[src/rtl/gba_irq_pkg.sv]
// Shared definitions for the GBA interrupt controller: source bit indices,
// the 16-bit register vector type and a helper that builds the implemented-bit mask.
package gba_irq_pkg;

  localparam int IRQ_VBLANK  = 0;
  localparam int IRQ_HBLANK  = 1;
  localparam int IRQ_VCOUNT  = 2;
  localparam int IRQ_TIMER0  = 3;
  localparam int IRQ_TIMER1  = 4;
  localparam int IRQ_TIMER2  = 5;
  localparam int IRQ_TIMER3  = 6;
  localparam int IRQ_SERIAL  = 7;
  localparam int IRQ_DMA0    = 8;
  localparam int IRQ_DMA1    = 9;
  localparam int IRQ_DMA2    = 10;
  localparam int IRQ_DMA3    = 11;
  localparam int IRQ_KEYPAD  = 12;
  localparam int IRQ_GAMEPAK = 13;

  localparam int NUM_IRQ = 14;

  typedef logic [15:0] irq_vec_t;

  // Ones in the low n bits; register bits above the implemented sources read as 0.
  function automatic irq_vec_t src_mask(input int n);
    irq_vec_t m;
    m = '0;
    for (int i = 0; i < 16; i++) begin
      if (i < n) m[i] = 1'b1;
    end
    return m;
  endfunction

endpackage

[src/rtl/gba_irq_controller_if.sv]
// CPU-register and interrupt-request bundle between the bus/peripheral side
// and the interrupt controller.
interface gba_irq_controller_if #(parameter int NUM_SRC = 14);

  logic [NUM_SRC-1:0] irq_src;
  logic               ie_wr;
  logic [15:0]        ie_wdata;
  logic               if_ack_wr;
  logic [15:0]        if_ack_data;
  logic               ime_wr;
  logic               ime_wdata;
  logic [15:0]        reg_IE;
  logic [15:0]        reg_IF;
  logic               reg_IME;
  logic               irq;
  logic               wake;

  modport master (
    output irq_src, ie_wr, ie_wdata, if_ack_wr, if_ack_data, ime_wr, ime_wdata,
    input  reg_IE, reg_IF, reg_IME, irq, wake
  );

  modport slave (
    input  irq_src, ie_wr, ie_wdata, if_ack_wr, if_ack_data, ime_wr, ime_wdata,
    output reg_IE, reg_IF, reg_IME, irq, wake
  );

endinterface

[src/rtl/irq_edge_detect.sv]
// Rising-edge detector for interrupt request levels; the history register clears
// on reset so a level already high at release yields one edge.
module irq_edge_detect #(
  parameter int WIDTH = 14
) (
  input  logic             clk,
  input  logic             rst_n,
  input  logic [WIDTH-1:0] src,
  output logic [WIDTH-1:0] rise
);

  logic [WIDTH-1:0] src_q;

  always_ff @(posedge clk or negedge rst_n) begin
    if (!rst_n) begin
      src_q <= '0;
    end else begin
      src_q <= src;
    end
  end

  assign rise = src & ~src_q;

endmodule

[src/rtl/gba_irq_controller.sv]
// GBA interrupt controller: latches source edges into IF, masks with IE/IME and
// drives a registered IRQ line plus a combinational HALT wake indication.
module gba_irq_controller
  import gba_irq_pkg::*;
#(
  parameter int NUM_SRC = NUM_IRQ
) (
  input  logic                  clock_16,
  input  logic                  reset,
  gba_irq_controller_if.slave   bus
);

  localparam irq_vec_t SRC_MASK = src_mask(NUM_SRC);

  logic [NUM_SRC-1:0] rise;
  irq_vec_t           rise_ext;
  irq_vec_t           ack_mask;
  irq_vec_t           if_next;
  irq_vec_t           ie_q;
  irq_vec_t           if_q;
  logic               ime_q;
  logic               irq_q;
  logic               pending;

  irq_edge_detect #(
    .WIDTH (NUM_SRC)
  ) u_edge (
    .clk   (clock_16),
    .rst_n (reset),
    .src   (bus.irq_src),
    .rise  (rise)
  );

  // Set wins over acknowledge so an edge arriving with an ack is never dropped.
  always_comb begin
    rise_ext                = '0;
    rise_ext[NUM_SRC-1:0]   = rise;
    ack_mask                = bus.if_ack_wr ? bus.if_ack_data : '0;
    if_next                 = (if_q & ~ack_mask) | rise_ext;
  end

  assign pending = |(ie_q & if_q);

  // Register stage: IE/IF/IME state and the IRQ line derived from current state.
  always_ff @(posedge clock_16 or negedge reset) begin
    if (!reset) begin
      ie_q  <= '0;
      if_q  <= '0;
      ime_q <= 1'b0;
      irq_q <= 1'b0;
    end else begin
      if_q <= if_next;
      if (bus.ie_wr)  ie_q  <= bus.ie_wdata & SRC_MASK;
      if (bus.ime_wr) ime_q <= bus.ime_wdata;
      irq_q <= ime_q & pending;
    end
  end

  assign bus.reg_IE  = ie_q;
  assign bus.reg_IF  = if_q;
  assign bus.reg_IME = ime_q;
  assign bus.irq     = irq_q;
  assign bus.wake    = pending;

endmodule
[src/flat_wrapper.sv]
// flat-port wrapper written by rule: the top's interface ports become plain ports
module gba_irq_controller_flat import gba_irq_pkg::*;
#(
  parameter int NUM_SRC = NUM_IRQ
)
  (clock_16, reset, bus_irq_src, bus_ie_wr, bus_ie_wdata, bus_if_ack_wr, bus_if_ack_data, bus_ime_wr, bus_ime_wdata, bus_reg_IE, bus_reg_IF, bus_reg_IME, bus_irq, bus_wake);
  gba_irq_controller_if #(.NUM_SRC(NUM_SRC)) bus_i ();
  input  logic clock_16;
  input  logic reset;
  input wire logic [$bits(bus_i.irq_src)-1:0] bus_irq_src;
  input wire logic [$bits(bus_i.ie_wr)-1:0] bus_ie_wr;
  input wire logic [$bits(bus_i.ie_wdata)-1:0] bus_ie_wdata;
  input wire logic [$bits(bus_i.if_ack_wr)-1:0] bus_if_ack_wr;
  input wire logic [$bits(bus_i.if_ack_data)-1:0] bus_if_ack_data;
  input wire logic [$bits(bus_i.ime_wr)-1:0] bus_ime_wr;
  input wire logic [$bits(bus_i.ime_wdata)-1:0] bus_ime_wdata;
  output wire logic [$bits(bus_i.reg_IE)-1:0] bus_reg_IE;
  output wire logic [$bits(bus_i.reg_IF)-1:0] bus_reg_IF;
  output wire logic [$bits(bus_i.reg_IME)-1:0] bus_reg_IME;
  output wire logic [$bits(bus_i.irq)-1:0] bus_irq;
  output wire logic [$bits(bus_i.wake)-1:0] bus_wake;
  assign bus_i.irq_src = bus_irq_src;
  assign bus_i.ie_wr = bus_ie_wr;
  assign bus_i.ie_wdata = bus_ie_wdata;
  assign bus_i.if_ack_wr = bus_if_ack_wr;
  assign bus_i.if_ack_data = bus_if_ack_data;
  assign bus_i.ime_wr = bus_ime_wr;
  assign bus_i.ime_wdata = bus_ime_wdata;
  assign bus_reg_IE = bus_i.reg_IE;
  assign bus_reg_IF = bus_i.reg_IF;
  assign bus_reg_IME = bus_i.reg_IME;
  assign bus_irq = bus_i.irq;
  assign bus_wake = bus_i.wake;
  gba_irq_controller #(.NUM_SRC(NUM_SRC)) u_core (.clock_16(clock_16), .reset(reset), .bus(bus_i));
endmodule
[config.mk]
export PLATFORM = ihp-sg13g2
export DESIGN_NAME = gba_irq_controller_flat
export DESIGN_NICKNAME = d
export VERILOG_FILES = /design/src/rtl/gba_irq_pkg.sv /design/src/rtl/gba_irq_controller_if.sv /design/src/rtl/irq_edge_detect.sv /design/src/rtl/gba_irq_controller.sv /design/src/flat_wrapper.sv
export SDC_FILE = /design/constraint.sdc
export NUM_CORES = 1
export LEC_CHECK = 0
export BUFFER_PORTS_ARGS = -buffer_cell sg13g2_buf_4
export CORE_MARGIN = 25
export CORE_UTILIZATION = 40
export CTS_CLUSTER_DIAMETER = 40
export DETAILED_ROUTE_END_ITERATION = 6
export MAX_ROUTING_LAYER = Metal4
export PLACE_DENSITY_LB_ADDON = 0.25
export SLEW_MARGIN = 15
export SYNTH_ARGS = -nofsm -noshare
export SYNTH_HDL_FRONTEND = slang
export SYNTH_SLANG_ARGS = --single-unit
[constraint.sdc]
create_clock -name clock_16 -period 1 [get_ports clock_16]
set_input_delay 0.15 -clock clock_16 [delete_from_list [all_inputs] [get_ports clock_16]]
set_output_delay 0.15 -clock clock_16 [all_outputs]
set_load 0.03 [all_outputs]
After elaboration in Yosys (flattened, before gate mapping)
Cells that the tools add are included.
- bits in registers: 46
- input port bits: 52
- logic and storage cells: 14
- multiplexer cells: 1
- bitwise operators: 7
- reductions and logical operators: 1
- operator list (cell ; number):
    $and 14x16->16 ; 1
    $and 16x16->16 ; 1
    $mux 16 ; 1
    $not 16->16 ; 1
    $or 16x14->16 ; 1
    $reduce_or 16->1 ; 1
    $and 14x14->14 ; 1
    $not 14->14 ; 1
    $and 1x1->1 ; 1

Longest topological paths before layout
Gate-level depths: netlist of run 1.
- depth in word-level cells: 4
- depth in mapped cells: 4
- mapped depth without buffers: 3

Modules after synthesis
Synthesis of run 1 repeated with hierarchy kept, for this count alone.
- cell total of the unflattened synthesis: 126
- area, all modules: 3251.1 µm²
- by module, submodules not included (module ; instances ; cells each ; area each (µm²) ; seq. area each (µm²)):
    gba_irq_controller ; 1 ; 98 ; 2387.5 ; 1567.6
    irq_edge_detect ; 1 ; 28 ; 863.7 ; 685.8

Worst setup path before layout of run 1
Ideal clock, no wire load.
- kind: reg-to-output
- from: register u_core.ie_q[13], in the netlist u_core.bus.reg_IE[13]
- to: output port bus_wake
- arrival: 0.680 ns
- setup slack: 0.170 ns
- stages on the path, launching flop included: 4
- buffers on the path: 0
- cells stage by stage: dfrbpq_1 > a22oi_1 > and4_1 > nand2_1
- longest elaborated chain between the ends: 2
- RTL lines (element ; line ; text):
    from (decl) ; gba_irq_controller.sv:19 ; irq_vec_t ie_q;
    from (signal assigned) ; gba_irq_controller.sv:53 ; if (bus.ie_wr) ie_q <= bus.ie_wdata & SRC_MASK;
    $and 14x16->16 ; gba_irq_controller.sv:42 ; assign pending = |(ie_q & if_q);
    $reduce_or 16->1 ; gba_irq_controller.sv:42 ;
    to (decl) ; flat_wrapper.sv:21 ; output wire logic [$bits(bus_i.wake)-1:0] bus_wake;
Every way passes these cells.

Final worst setup path of run 1
- from: register u_core.if_q[8], in the netlist u_core.bus.reg_IF[8]
- to: output port bus_wake
- longest elaborated chain between the ends: 2
- RTL lines (element ; line ; text):
    from (decl) ; gba_irq_controller.sv:20 ; irq_vec_t if_q;
    from (signal assigned) ; gba_irq_controller.sv:52 ; if_q <= if_next;
    $and 14x16->16 ; gba_irq_controller.sv:42 ;
    $reduce_or 16->1 ; gba_irq_controller.sv:42 ;
Every way passes these cells.

==> metrics.log, run 1 <==
[metrics] area growth from synthesis to layout: 53.4%
[metrics] post-route cell area: 0.00491 mm²
[metrics] RSZ-0062 raised after global routing: true
[metrics] setup slack of the critical path after layout: -0.0220 ns
[metrics] Worst Setup Start Kind: register
[metrics] Tap Count: 0
[metrics] cell with the most instances after synthesis: dfrbpq_1
[metrics] placed cell area: ~0.0044 mm²
[metrics] post-synth top area cell: dfrbpq_1
[metrics] Max Root-Sink Buffers: 2
[metrics] data required time at the worst endpoint: 0.85 ns
[metrics] final weighted congestion in routability-driven placement: roughly 0.66
[metrics] Final nets: 321
[metrics] worst-skew pair later-pin latency: between 0.2 and 0.25 ns
[metrics] core utilization of the finished layout: roughly 64%
[metrics] initial core utilization: 41.5%
[metrics] largest cells by area after synthesis: dfrbpq_1 (70%), mux2_1 (7.4%), a22oi_1 (7.1%)
[metrics] Worst-path clk slew: 0.05 ns
[metrics] number of global-route vias before repair: 1469
[metrics] number of levels the H-tree was split into: 3
[metrics] detailed-route vias per instance: 4.96
[metrics] CTS tree: built
[metrics] final routed wirelength across all metal layers: around 7800 µm
[metrics] layout cell share with drive strength beyond 1: around 43%
[metrics] Buffers on Ports: 82
[metrics] post-synthesis sequential element count: 46
[metrics] kind of end point of the critical path: output pin
[metrics] predominant post-synthesis flop cell: dfrbpq_1
[metrics] peak fanout along the critical path: 3
[metrics] total inserted antenna cells: 0
[metrics] Worst EP arrival: slightly below 0.9 ns
[metrics] Final Max Slew Viols: 0
[metrics] dpl hpwl: 6260 µm
[metrics] Mean Syn Cell Area: 22.9 µm²
[metrics] pins over their fanout limit: 0
[metrics] CTS sink count: 46
[metrics] WL/cell: 29.1 µm
[metrics] count of distinct cell types in the synthesized netlist: 14
[metrics] worst-case hold slack: 0.0867 ns
[metrics] antenna violations before repair: 0
[metrics] IR Drop Worst-Case VDD: 6.50 mV
[metrics] final count of hold timing violations: 0
[metrics] DR iter-0 viols: 55
[metrics] total gr overflow: 0
[metrics] peak per-stage delay on the critical path: 0.20 ns
[metrics] full die area: 0.0194 mm²
[metrics] standard cell with the maximum stage delay on the critical path: dfrbpq_2
[metrics] R2R Setup Slk: 0.12 ns
[metrics] vertical die dimension: 139 µm
[metrics] ANT nets after route: 0
[metrics] Final Skew: ~0.0065 ns
[metrics] routed via count: 1335
[metrics] combined buffer and inverter count along the critical path: 1
[metrics] actual transition at the worst max-transition pin: 0.234 ns
[metrics] count of endpoints failing setup in the final report: 1
[metrics] failing checks: negative setup slack
[metrics] Critical Path Start: u_core.bus.reg_IF[8]$_DFF_PN0_
[metrics] proportion of netlist area held by the largest area contributor: between 70% and 80%
[metrics] number of clock buffers inserted by TritonCTS: 9
[metrics] number of DRC violations after detailed routing: 0
[metrics] netlist area before placement: 0.00320 mm²
[metrics] Slew headroom: about nine tenths
[metrics] cell at the root of the clock tree: buf_4
[metrics] Leakage Power: 219 nW
[metrics] Worst Setup Path Type: reg -> out
[metrics] Core Area: approximately 0.0077 mm²
[metrics] total routing usage reported by global routing: roughly 7.7%
[metrics] most instantiated cells after synthesis: dfrbpq_1 (46), inv_1 (31), a22oi_1 (21)
[metrics] Std-Cell Rows: 23
[metrics] number of primary I/O pins: 87
[metrics] Top delay family on crit path: simple AND/OR/NAND/NOR gates
[metrics] Chip Width: around 140 µm
[metrics] Worst Hold Launch: bus_ime_wr
[metrics] Final min period: 1.02 ns
[metrics] drt first pass iters: 5
[metrics] ordered list of cells on the worst path: a22oi_1 -> and4_1 -> nand2_2 -> buf_8
[metrics] Post-Place Worst Slack: approximately 0.19 ns
[metrics] period utilization: 102%
[metrics] number of maximum-capacitance constraint violations: 0
[metrics] pin count of the biggest net entering global routing: 9
[metrics] wire length of the first global-routing pass: 11300 µm
[metrics] maximum operating frequency: 0.978 GHz
[metrics] status: finished, violations left
[metrics] YS warnings: 1
[metrics] post-synthesis instance total: 140
[metrics] Power Dens Cells: 819 mW/mm²
[metrics] worst hold-check path type: in -> reg
[metrics] Critical R2R Launch: u_core.bus.reg_IF[8]$_DFF_PN0_
[metrics] sequential share of the synthesized area: a little over two thirds
## worst paths after layout
path	to	depth (start not counted)
hold / removal	u_core.bus.reg_IME$_DFFE_PN0P_	2
max in group asynchronous	u_core.bus.reg_IF[13]$_DFF_PN0_	3
setup / recovery	bus_wake	4
hold reg to reg	u_core.bus.reg_IF[15]$_DFF_PN0_	2
min in group asynchronous	u_core.bus.reg_IE[7]$_DFFE_PN0P_	1
setup reg to reg	u_core.bus.irq$_DFF_PN0_	6
## layer usage
metal / wire length (µm) / track usage, % / vias up / part of all wire, %
Metal5: 0 / - / - / 0
Metal4: 69 / 0 / 0 / 0.88
Metal3: 2910 / 7.75 / 16 / 37
Metal2: 4840 / 15.2 / 568 / 62
Metal1: - / - / 751 / -
## layout by cell type (no fill, tap or decap), types with 3 or more instances in the layout
cell | netlist | layout
mux2_1 | 13 | 13
a21oi_1 | 3 | 3
a22oi_1 | 21 | 21
dfrbpq_1 | 46 | 26
buf_4 | 0 | 91
nand2_1 | 16 | 15
dfrbpq_2 | 0 | 20
buf_1 | 2 | 23
inv_1 | 31 | 33
dlygate4sd3_1 | 0 | 14
## power breakdown
group | switching (mW) | total (mW) | internal (mW)
logic | 0.288 | 0.621 | 0.333
registers | 0.0619 | 2.69 | 2.63
clock network | 0.373 | 0.710 | 0.336
total | 0.724 | 4.02 | 3.30
## cells by family after synthesis
logic type      after synthesis  synth area share (%)
compound gates               25                  8.25
buf+inv                      36                  8.62
flops                        46                  70.4
mux                          14                  8.00
other cells                   1                 0.227
simple gates                 18                  4.48
## sequential cells by signal (all words and copies together), names as in the netlist
signal	count
u_core.u_edge.src_q	14
u_core.bus.reg_IE	14
u_core.bus.reg_IME	1
u_core.bus.irq	1
u_core.bus.reg_IF	16
## worst reg2reg max path, stage delays in order (launching register included)
cell and delay [ns]:
dfrbpq_2 0.20, a22oi_1 0.10, and4_1 0.20, buf_1 0.09, buf_1 0.07, buf_1 0.06, a21oi_1 0.05
## through the flow
step	TNS, ns	power, mW	std cells
floorplan	0	2.92	141
global placement	0	3.25	231
detailed placement	0	3.26	231
CTS	-0.0384	4.00	249
global route	-0.0897	4.18	269
finish	-0.0220	4.02	269
## repair_timing
action,CTS,global route
pin swaps,8,7
resized for setup,18,5
hold buffers,0,14
hold endpoints to repair,0,14
setup buffers,7,6
setup endpoints to repair,1,1
## final cells by class
| type | instances | area (µm²) |
|---|---|---|
| Fill cell | 379 | 2810 |
| Sequential cell | 46 | 2290 |
| Timing Repair Buffer | 122 | 1630 |
| Multi-Input combinational cell | 57 | 668 |
| Inverter | 31 | 169 |
| Clock buffer | 9 | 131 |
| Tie cell | 2 | 14.5 |
| Clock inverter | 2 | 10.9 |
No activity file was read; power rests on OpenSTA's default activity.
==> run 2, diff against run 1 <==
--- a/config.mk
+++ b/config.mk
@@ -6,8 +6,11 @@
 export NUM_CORES = 1
 export LEC_CHECK = 0
 export BUFFER_PORTS_ARGS = -buffer_cell sg13g2_buf_4
+export CAP_MARGIN = 40
+export CELL_PAD_IN_SITES_DETAIL_PLACEMENT = 2
+export CELL_PAD_IN_SITES_GLOBAL_PLACEMENT = 2
 export CORE_MARGIN = 25
-export CORE_UTILIZATION = 40
+export CORE_UTILIZATION = 33
 export CTS_CLUSTER_DIAMETER = 40
 export DETAILED_ROUTE_END_ITERATION = 6
 export MAX_ROUTING_LAYER = Metal4
==> run 2 against run 1 <==
The run still ends with negative setup slack unresolved. Die area grew 13%. First-iteration DRC count shrank 40%. Clock-buffer cell count is the same. Clock power grew 3%. Wire length grew 9.4%. Cell area shrank 1.1%. Worst setup slack lost 0.033 ns. Register-to-register slack gained 0.12 ns. Clock skew is essentially flat. Fmax shrank 3.2%. Utilization shrank 11 points. Critical endpoint unchanged. Largest cell class unchanged.
==> metrics.log, run 2 (synthesized netlist as in run 1, its figures left out) <==
[metrics] net switching power: 0.749 mW
[metrics] final count of hold timing violations: 0
[metrics] destination of the worst hold path: u_core.bus.reg_IF[14]$_DFF_PN0_
[metrics] area growth from synthesis to layout: 51.6%
[metrics] total gr overflow: 0
[metrics] combined buffer and inverter count along the critical path: 1
[metrics] Chip Width: 148 µm
[metrics] Worst EP arrival: 0.91 ns
[metrics] Final nets: between 300 and 400
[metrics] Core Area: 0.00925 mm²
[metrics] power consumption: 4.03 mW
[metrics] Worst-path clk slew: approximately 0.04 ns
[metrics] pins over their fanout limit: 0
[metrics] initial core utilization: about 35%
[metrics] fill cell count: 551
[metrics] data required time at the worst endpoint: between 0.8 and 0.9 ns
[metrics] Worst Setup Start Kind: register
[metrics] capture point of the worst reg-to-reg path: u_core.bus.irq$_DFF_PN0_
[metrics] Worst Setup Path Type: reg -> out
[metrics] CTS tree: built
[metrics] antenna violations before repair: 0
[metrics] Final Max Slew Viols: 0
[metrics] Worst Hold Launch: bus_if_ack_data[14]
[metrics] DR iter-0 viols: 33
[metrics] setup slack of the critical path after layout: -0.0554 ns
[metrics] Max Root-Sink Buffers: 2
[metrics] count of endpoints failing setup in the final report: 1
[metrics] Reg2Reg Depth: 4
[metrics] status: finished, violations left
[metrics] actual transition at the worst max-transition pin: 0.231 ns
[metrics] number of clock buffers inserted by TritonCTS: 9
[metrics] number of cells on the worst hold path: 2
[metrics] full die area: 0.0220 mm²
[metrics] worst-case hold slack: 0.0745 ns
[metrics] post-route cell area: 0.00485 mm²
[metrics] standard cell with the maximum stage delay on the critical path: dfrbpq_1
[metrics] dpl hpwl: 7060 µm
[metrics] kind of end point of the critical path: output pin
[metrics] total routing usage reported by global routing: 7.51%
[metrics] peak per-stage delay on the critical path: 0.21 ns
[metrics] number of levels the H-tree was split into: 3
[metrics] WL/cell: 32.4 µm
[metrics] detailed-route vias per instance: 5.04
[metrics] core utilization of the finished layout: 52.5%
[metrics] vertical die dimension: 148 µm
[metrics] total inserted antenna cells: 0
[metrics] pin count of the biggest net entering global routing: 9
[metrics] part of the total power dissipated in combinational logic: approximately 15%
[metrics] Slew headroom: 90.8%
[metrics] Tap Count: 0
[metrics] most used cells in the layout excluding fill and tap cells: buf_4 (91), dfrbpq_1 (36), inv_1 (33)
[metrics] maximum operating frequency: 0.948 GHz
[metrics] period utilization: 106%
[metrics] number of maximum-capacitance constraint violations: 0
[metrics] Top delay family on crit path: simple AND/OR/NAND/NOR gates
[metrics] wire length of the first global-routing pass: approximately 12000 µm
[metrics] leading cell type in the layout, fill and taps excluded: buf_4
[metrics] ordered list of cells on the worst path: a22oi_1 -> and4_1 -> nand2_2 -> buf_8
[metrics] instance count on the critical path: 4
[metrics] Switching Share: 18.6%
[metrics] share of power burned in the clock network: 18.1%
[metrics] Power Dens Cells: 829 mW/mm²
[metrics] worst-skew pair later-pin latency: around 0.23 ns
[metrics] layout cell share with drive strength beyond 1: between 30% and 40%
[metrics] Final min period: roughly 1.1 ns
[metrics] ANT nets after route: 0
[metrics] Std-Cell Rows: 25
[metrics] peak fanout along the critical path: 3
[metrics] number of DRC violations after detailed routing: 0
[metrics] Post-Place Worst Slack: approximately 0.13 ns
[metrics] CTS sink count: 46
[metrics] Critical R2R Launch: u_core.bus.reg_IF[6]$_DFF_PN0_
[metrics] number of primary I/O pins: 87
[metrics] internal power contribution: 3.28 mW
[metrics] cell at the root of the clock tree: buf_4
[metrics] Buffers on Ports: between 80 and 90
[metrics] placed cell area: 0.00438 mm²
[metrics] Non-Filler Instances: around 260
[metrics] Reg power frac: about two thirds
[metrics] IR Drop Worst-Case VDD: 8.46 mV
[metrics] number of global-route vias before repair: 1576
[metrics] Final Skew: 0.00668 ns
[metrics] final routed wirelength across all metal layers: 8560 µm
[metrics] RSZ-0062 raised after global routing: true
[metrics] flip-flop count of the largest register after layout: 16
[metrics] R2R Setup Slk: 0.24 ns
[metrics] final weighted congestion in routability-driven placement: 0.634
[metrics] failing checks: negative setup slack
[metrics] Placed Instances: 229
[metrics] routed via count: 1330
[metrics] Leakage Power: 311 nW
[metrics] worst hold-check path type: in -> reg
[metrics] drt first pass iters: 4
[metrics] Total Negative Setup Slacks: -0.0554 ns
-- run 2: changes by cell type in the layout (fill, tap and decap cells not counted) --
cell      change
and3_1        +1
and3_2        -1
buf_1         -4
buf_2         -1
dfrbpq_1     +10
dfrbpq_2     -10
-- run 2: power groups by stage --
stage	Clock (mW)	Combinational, mW	Sequential (mW)
6_report	0.728	0.620	2.68
5_1_grt	0.825	0.670	2.69
4_1_cts	0.753	0.606	2.68
3_5_place_dp	0	0.571	2.70
3_3_place_gp	0	0.555	2.69
2_1_floorplan	0	0.127	2.79
-- run 2: layout make-up --
cell class / instances / area, µm² / share of cell area (%)
Clock buffer: 9 / 131 / 2.69
Clock inverter: 2 / 10.9 / 0.224
Inverter: 31 / 169 / 3.48
Multi-Input combinational cell: 57 / 668 / 13.8
Sequential cell: 46 / 2270 / 46.8
Tie cell: 2 / 14.5 / 0.299
Timing Repair Buffer: 117 / 1590 / 32.7
-- run 2: routing by layer --
layer / global-route usage [%] / wire [µm] / vias to the layer above
Metal1: - / - / 743
Metal2: 14.5 / 5110 / 585
Metal3: 7.95 / 3410 / 2
Metal4: 0 / 36 / 0
Metal5: - / 0 / -
-- run 2: what timing repair did --
action                                  in CTS  in global routing
endpoints found under the setup margin       1                  1
endpoints found under the hold margin        5                  9
setup buffers                                7                  3
hold buffers                                 5                  9
resized for setup                           11                  1
pin swaps                                    4                  3
-- run 2: worst max path at each step --
stage / start / end / slack [ns]
floorplan: u_core.bus.reg_IE[13]$_DFFE_PN0P_ / bus_wake / 0.17
global placement: u_core.bus.reg_IE[13]$_DFFE_PN0P_ / bus_wake / 0.15
detailed placement: u_core.bus.reg_IE[13]$_DFFE_PN0P_ / bus_wake / 0.13
CTS: u_core.bus.reg_IE[1]$_DFFE_PN0P_ / bus_wake / -0.08
global route: u_core.bus.reg_IF[8]$_DFF_PN0_ / bus_wake / -0.14
finish: u_core.bus.reg_IF[6]$_DFF_PN0_ / bus_wake / -0.06
==> run 3, diff against run 2 <==
--- a/config.mk
+++ b/config.mk
@@ -5,12 +5,13 @@
 export SDC_FILE = /design/constraint.sdc
 export NUM_CORES = 1
 export LEC_CHECK = 0
+export ABC_AREA = 1
 export BUFFER_PORTS_ARGS = -buffer_cell sg13g2_buf_4
 export CAP_MARGIN = 40
 export CELL_PAD_IN_SITES_DETAIL_PLACEMENT = 2
 export CELL_PAD_IN_SITES_GLOBAL_PLACEMENT = 2
 export CORE_MARGIN = 25
-export CORE_UTILIZATION = 33
+export CORE_UTILIZATION = 34
 export CTS_CLUSTER_DIAMETER = 40
 export DETAILED_ROUTE_END_ITERATION = 6
 export MAX_ROUTING_LAYER = Metal4
==> run 3 against run 2 <==
The flow now finishes without violations. Wire length is 1.5% higher. Via count up 6.8%. Worst hold slack improved by 0.0013 ns. Sequential power about the same. Fmax up 8.3%. Highest routed layer unchanged. Global-route usage is 0.25 points lower. Total power increased by 2.1%. First-iteration DRC count increased by 94%. Sequential share of layout area decreased by 2.2 points. Critical endpoint unchanged.
==> metrics.log, run 3 <==
[metrics] status: complete, no violations
[metrics] number of clock buffers inserted by TritonCTS: 9
[metrics] Worst-path clk slew: 0.05 ns
[metrics] total gr overflow: 0
[metrics] largest cells by area after synthesis: dfrbpq_1 (67%), o21ai_1 (7.5%), mux2_1 (5.9%)
[metrics] Leakage Power: 326 nW
[metrics] ANT nets after route: 0
[metrics] data required time at the worst endpoint: 0.85 ns
[metrics] R2R Setup Slk: about 0.37 ns
[metrics] vertical die dimension: 150 µm
[metrics] number of DRC violations after detailed routing: 0
[metrics] final routed wirelength across all metal layers: 8680 µm
[metrics] setup slack of the critical path after layout: 0.0255 ns
[metrics] actual transition at the worst max-transition pin: about 0.18 ns
[metrics] number of global-route vias before repair: 1618
[metrics] worst-skew pair later-pin latency: 0.22 ns
[metrics] Core Area: 0.00972 mm²
[metrics] dpl hpwl: 6820 µm
[metrics] Non-Filler Instances: around 290
[metrics] Final nets: 341
[metrics] Final Skew: 0.00304 ns
[metrics] detailed-route vias per instance: 4.92
[metrics] Reg2Reg Depth: 6
[metrics] full die area: 0.0224 mm²
[metrics] YS warnings: 1
[metrics] area taken by flip-flops and latches: about 0.0023 mm²
[metrics] CTS tree: built
[metrics] leading cell type in the layout, fill and taps excluded: buf_4
[metrics] post-synthesis sequential element count: 46
[metrics] Std-Cell Rows: 26
[metrics] maximum operating frequency: 1.03 GHz
[metrics] Metal3 wire length: 3700 µm
[metrics] Mean Syn Cell Area: between 20 and 25 µm²
[metrics] Worst Setup Start Kind: register
[metrics] highest metal used: Metal4
[metrics] wire length of the first global-routing pass: 12200 µm
[metrics] Buffers on Ports: 82
[metrics] IR Drop Worst-Case VDD: around 7.4 mV
[metrics] number of primary I/O pins: 87
[metrics] Critical R2R Launch: u_core.bus.reg_IE[1]$_DFFE_PN0P_
[metrics] initial core utilization: 34.8%
[metrics] most used cells in the layout excluding fill and tap cells: buf_4 (92), inv_1 (33), o21ai_1 (28)
[metrics] proportion of netlist area held by the largest area contributor: between 60% and 70%
[metrics] Switching Share: 19.0%
[metrics] multi-input combinational cell area: 851 µm²
[metrics] count of distinct cell types in the synthesized netlist: 16
[metrics] pin count of the biggest net entering global routing: 9
[metrics] area growth from synthesis to layout: 52.0%
[metrics] Critical Path Start: u_core.bus.reg_IE[1]$_DFFE_PN0P_
[metrics] antenna violations before repair: 0
[metrics] most instantiated cells after synthesis: dfrbpq_1 (46), inv_1 (32), o21ai_1 (28)
[metrics] drt first pass iters: 4
[metrics] net switching power: 0.781 mW
[metrics] worst hold-check path type: in -> reg
[metrics] Chip Width: 150 µm
[metrics] post-synth top area cell: dfrbpq_1
[metrics] Critical path destination: bus_wake
[metrics] WL/cell: 30.0 µm
[metrics] Reg power frac: 65.6%
[metrics] pins over their fanout limit: 0
[metrics] final weighted congestion in routability-driven placement: 0.643
[metrics] total routing usage reported by global routing: 7.27%
[metrics] kind of end point of the critical path: output pin
[metrics] Post-Place Worst Slack: 0.205 ns
[metrics] post-synthesis instance total: 158
[metrics] Slew headroom: 92.9%
[metrics] Worst Setup Path Type: reg -> out
[metrics] Worst EP arrival: 0.82 ns
[metrics] sequential share of the synthesized area: 66.6%
[metrics] netlist area before placement: 0.00339 mm²
[metrics] Routed Metal2 length: a little under 5000 µm
[metrics] Placed Instances: 246
[metrics] part of the total power dissipated in combinational logic: 16.9%
[metrics] predominant post-synthesis flop cell: dfrbpq_1
[metrics] number of levels the H-tree was split into: 3
[metrics] count of endpoints failing setup in the final report: 0
[metrics] final count of hold timing violations: 0
[metrics] Tap Count: 0
[metrics] RSZ-0062 raised after global routing: true
[metrics] routed via count: approximately 1400
[metrics] capture point of the worst reg-to-reg path: u_core.bus.irq$_DFF_PN0_
[metrics] Power Dens Cells: between 700 and 800 mW/mm²
[metrics] number of maximum-capacitance constraint violations: 0
[metrics] cell with the most instances after synthesis: dfrbpq_1
[metrics] internal power contribution: 3.33 mW
[metrics] CTS sink count: 46
[metrics] power consumption: 4.11 mW
[metrics] flip-flop count of the largest register after layout: 16
[metrics] peak fanout along the critical path: 2
[metrics] Max Root-Sink Buffers: 2
[metrics] share of power burned in the clock network: 17.5%
[metrics] Final Max Slew Viols: 0
[metrics] worst-case hold slack: approximately 0.076 ns
[metrics] cell at the root of the clock tree: buf_4
[metrics] DR iter-0 viols: 64
[metrics] fill cell count: between 500 and 600
[metrics] Final min period: 0.974 ns
[metrics] period utilization: a little over nine tenths
[metrics] length of routed Metal4 wiring: 42 µm
[metrics] total inserted antenna cells: 0
[metrics] layout cell share with drive strength beyond 1: 53.3%
-- run 3: cell count changes after synthesis, sizes merged --
cell   previous run  this run
a21oi             3         2
a22oi            21         0
and3              1         0
and4              1         0
inv              31        33
mux2             14        15
nand2            16        23
nor2              0         4
nor2b             0         1
o21ai             1        28
-- run 3: worst min path at each step --
stage               slack, ns  cells past startpoint           startpoint                          endpoint
finish                   0.08                      2  bus_if_ack_data[15]   u_core.bus.reg_IF[15]$_DFF_PN0_
global route             0.05                      2  bus_if_ack_data[14]   u_core.bus.reg_IF[14]$_DFF_PN0_
CTS                     0.004                      1       bus_irq_src[4]  u_core.u_edge.src_q[4]$_DFF_PN0_
detailed placement       0.25                      1       bus_irq_src[2]  u_core.u_edge.src_q[2]$_DFF_PN0_
global placement         0.25                      1       bus_irq_src[0]  u_core.u_edge.src_q[0]$_DFF_PN0_
floorplan                0.18                      0       bus_irq_src[0]  u_core.u_edge.src_q[0]$_DFF_PN0_
-- run 3: cell type report --
cell class              count  area share [%]
flip-flops and latches     46            44.6
tie cells                   2           0.282
clock buffers               9            2.54
inverters                  33            3.63
multi-input cells          73            16.5
repair buffers            124            32.2
clock inverters             2           0.212
-- run 3: routing by layer --
layer   vias up  GRT usage, %
Metal5        -             -
Metal4        0             0
Metal3        4          8.25
Metal2      627          13.2
Metal1      790             -
-- run 3: kinds of logic after synthesis --
logic type | share of synthesized area (%)
other cells | 0.214
simple gates | 7.66
mux | 8.25
flops | 66.6
buf+inv | 9.27
compound gates | 8.04
-- run 3: timing repair --
item,in CTS,in global routing
setup buffers,14,4
gates cloned,0,0
endpoints found under the hold margin,0,14
hold buffers,0,14
pin swaps,5,7
gates resized for setup,29,8
setup endpoints to repair,1,1
-- run 3: stage by stage --
stage | instance area [µm²] | utilization, % | setup TNS (ns)
6_report | 5150 | 52.9 | 0
5_1_grt | 5150 | 52.9 | -0.0886
4_1_cts | 4860 | 50.1 | -0.00271
3_5_place_dp | 4550 | 46.8 | 0
3_3_place_gp | 4550 | 46.8 | 0
2_1_floorplan | 3390 | - | 0
-- run 3: power groups by stage --
stage / logic (mW) / registers [mW] / clock network (mW)
CTS: 0.658 / 2.69 / 0.760
detailed placement: 0.606 / 2.70 / 0
global route: 0.757 / 2.71 / 0.826
global placement: 0.595 / 2.70 / 0
finish: 0.697 / 2.70 / 0.718
floorplan: 0.166 / 2.80 / 0
-- run 3: critical path: stages, from the launching register on --
cell and delay, ns:
dfrbpq_2 0.20, nand2_2 0.03, nand2_2 0.05, nor2_2 0.07, nand2_2 0.06, nor2_2 0.08, inv_2 0.04, buf_8 0.08
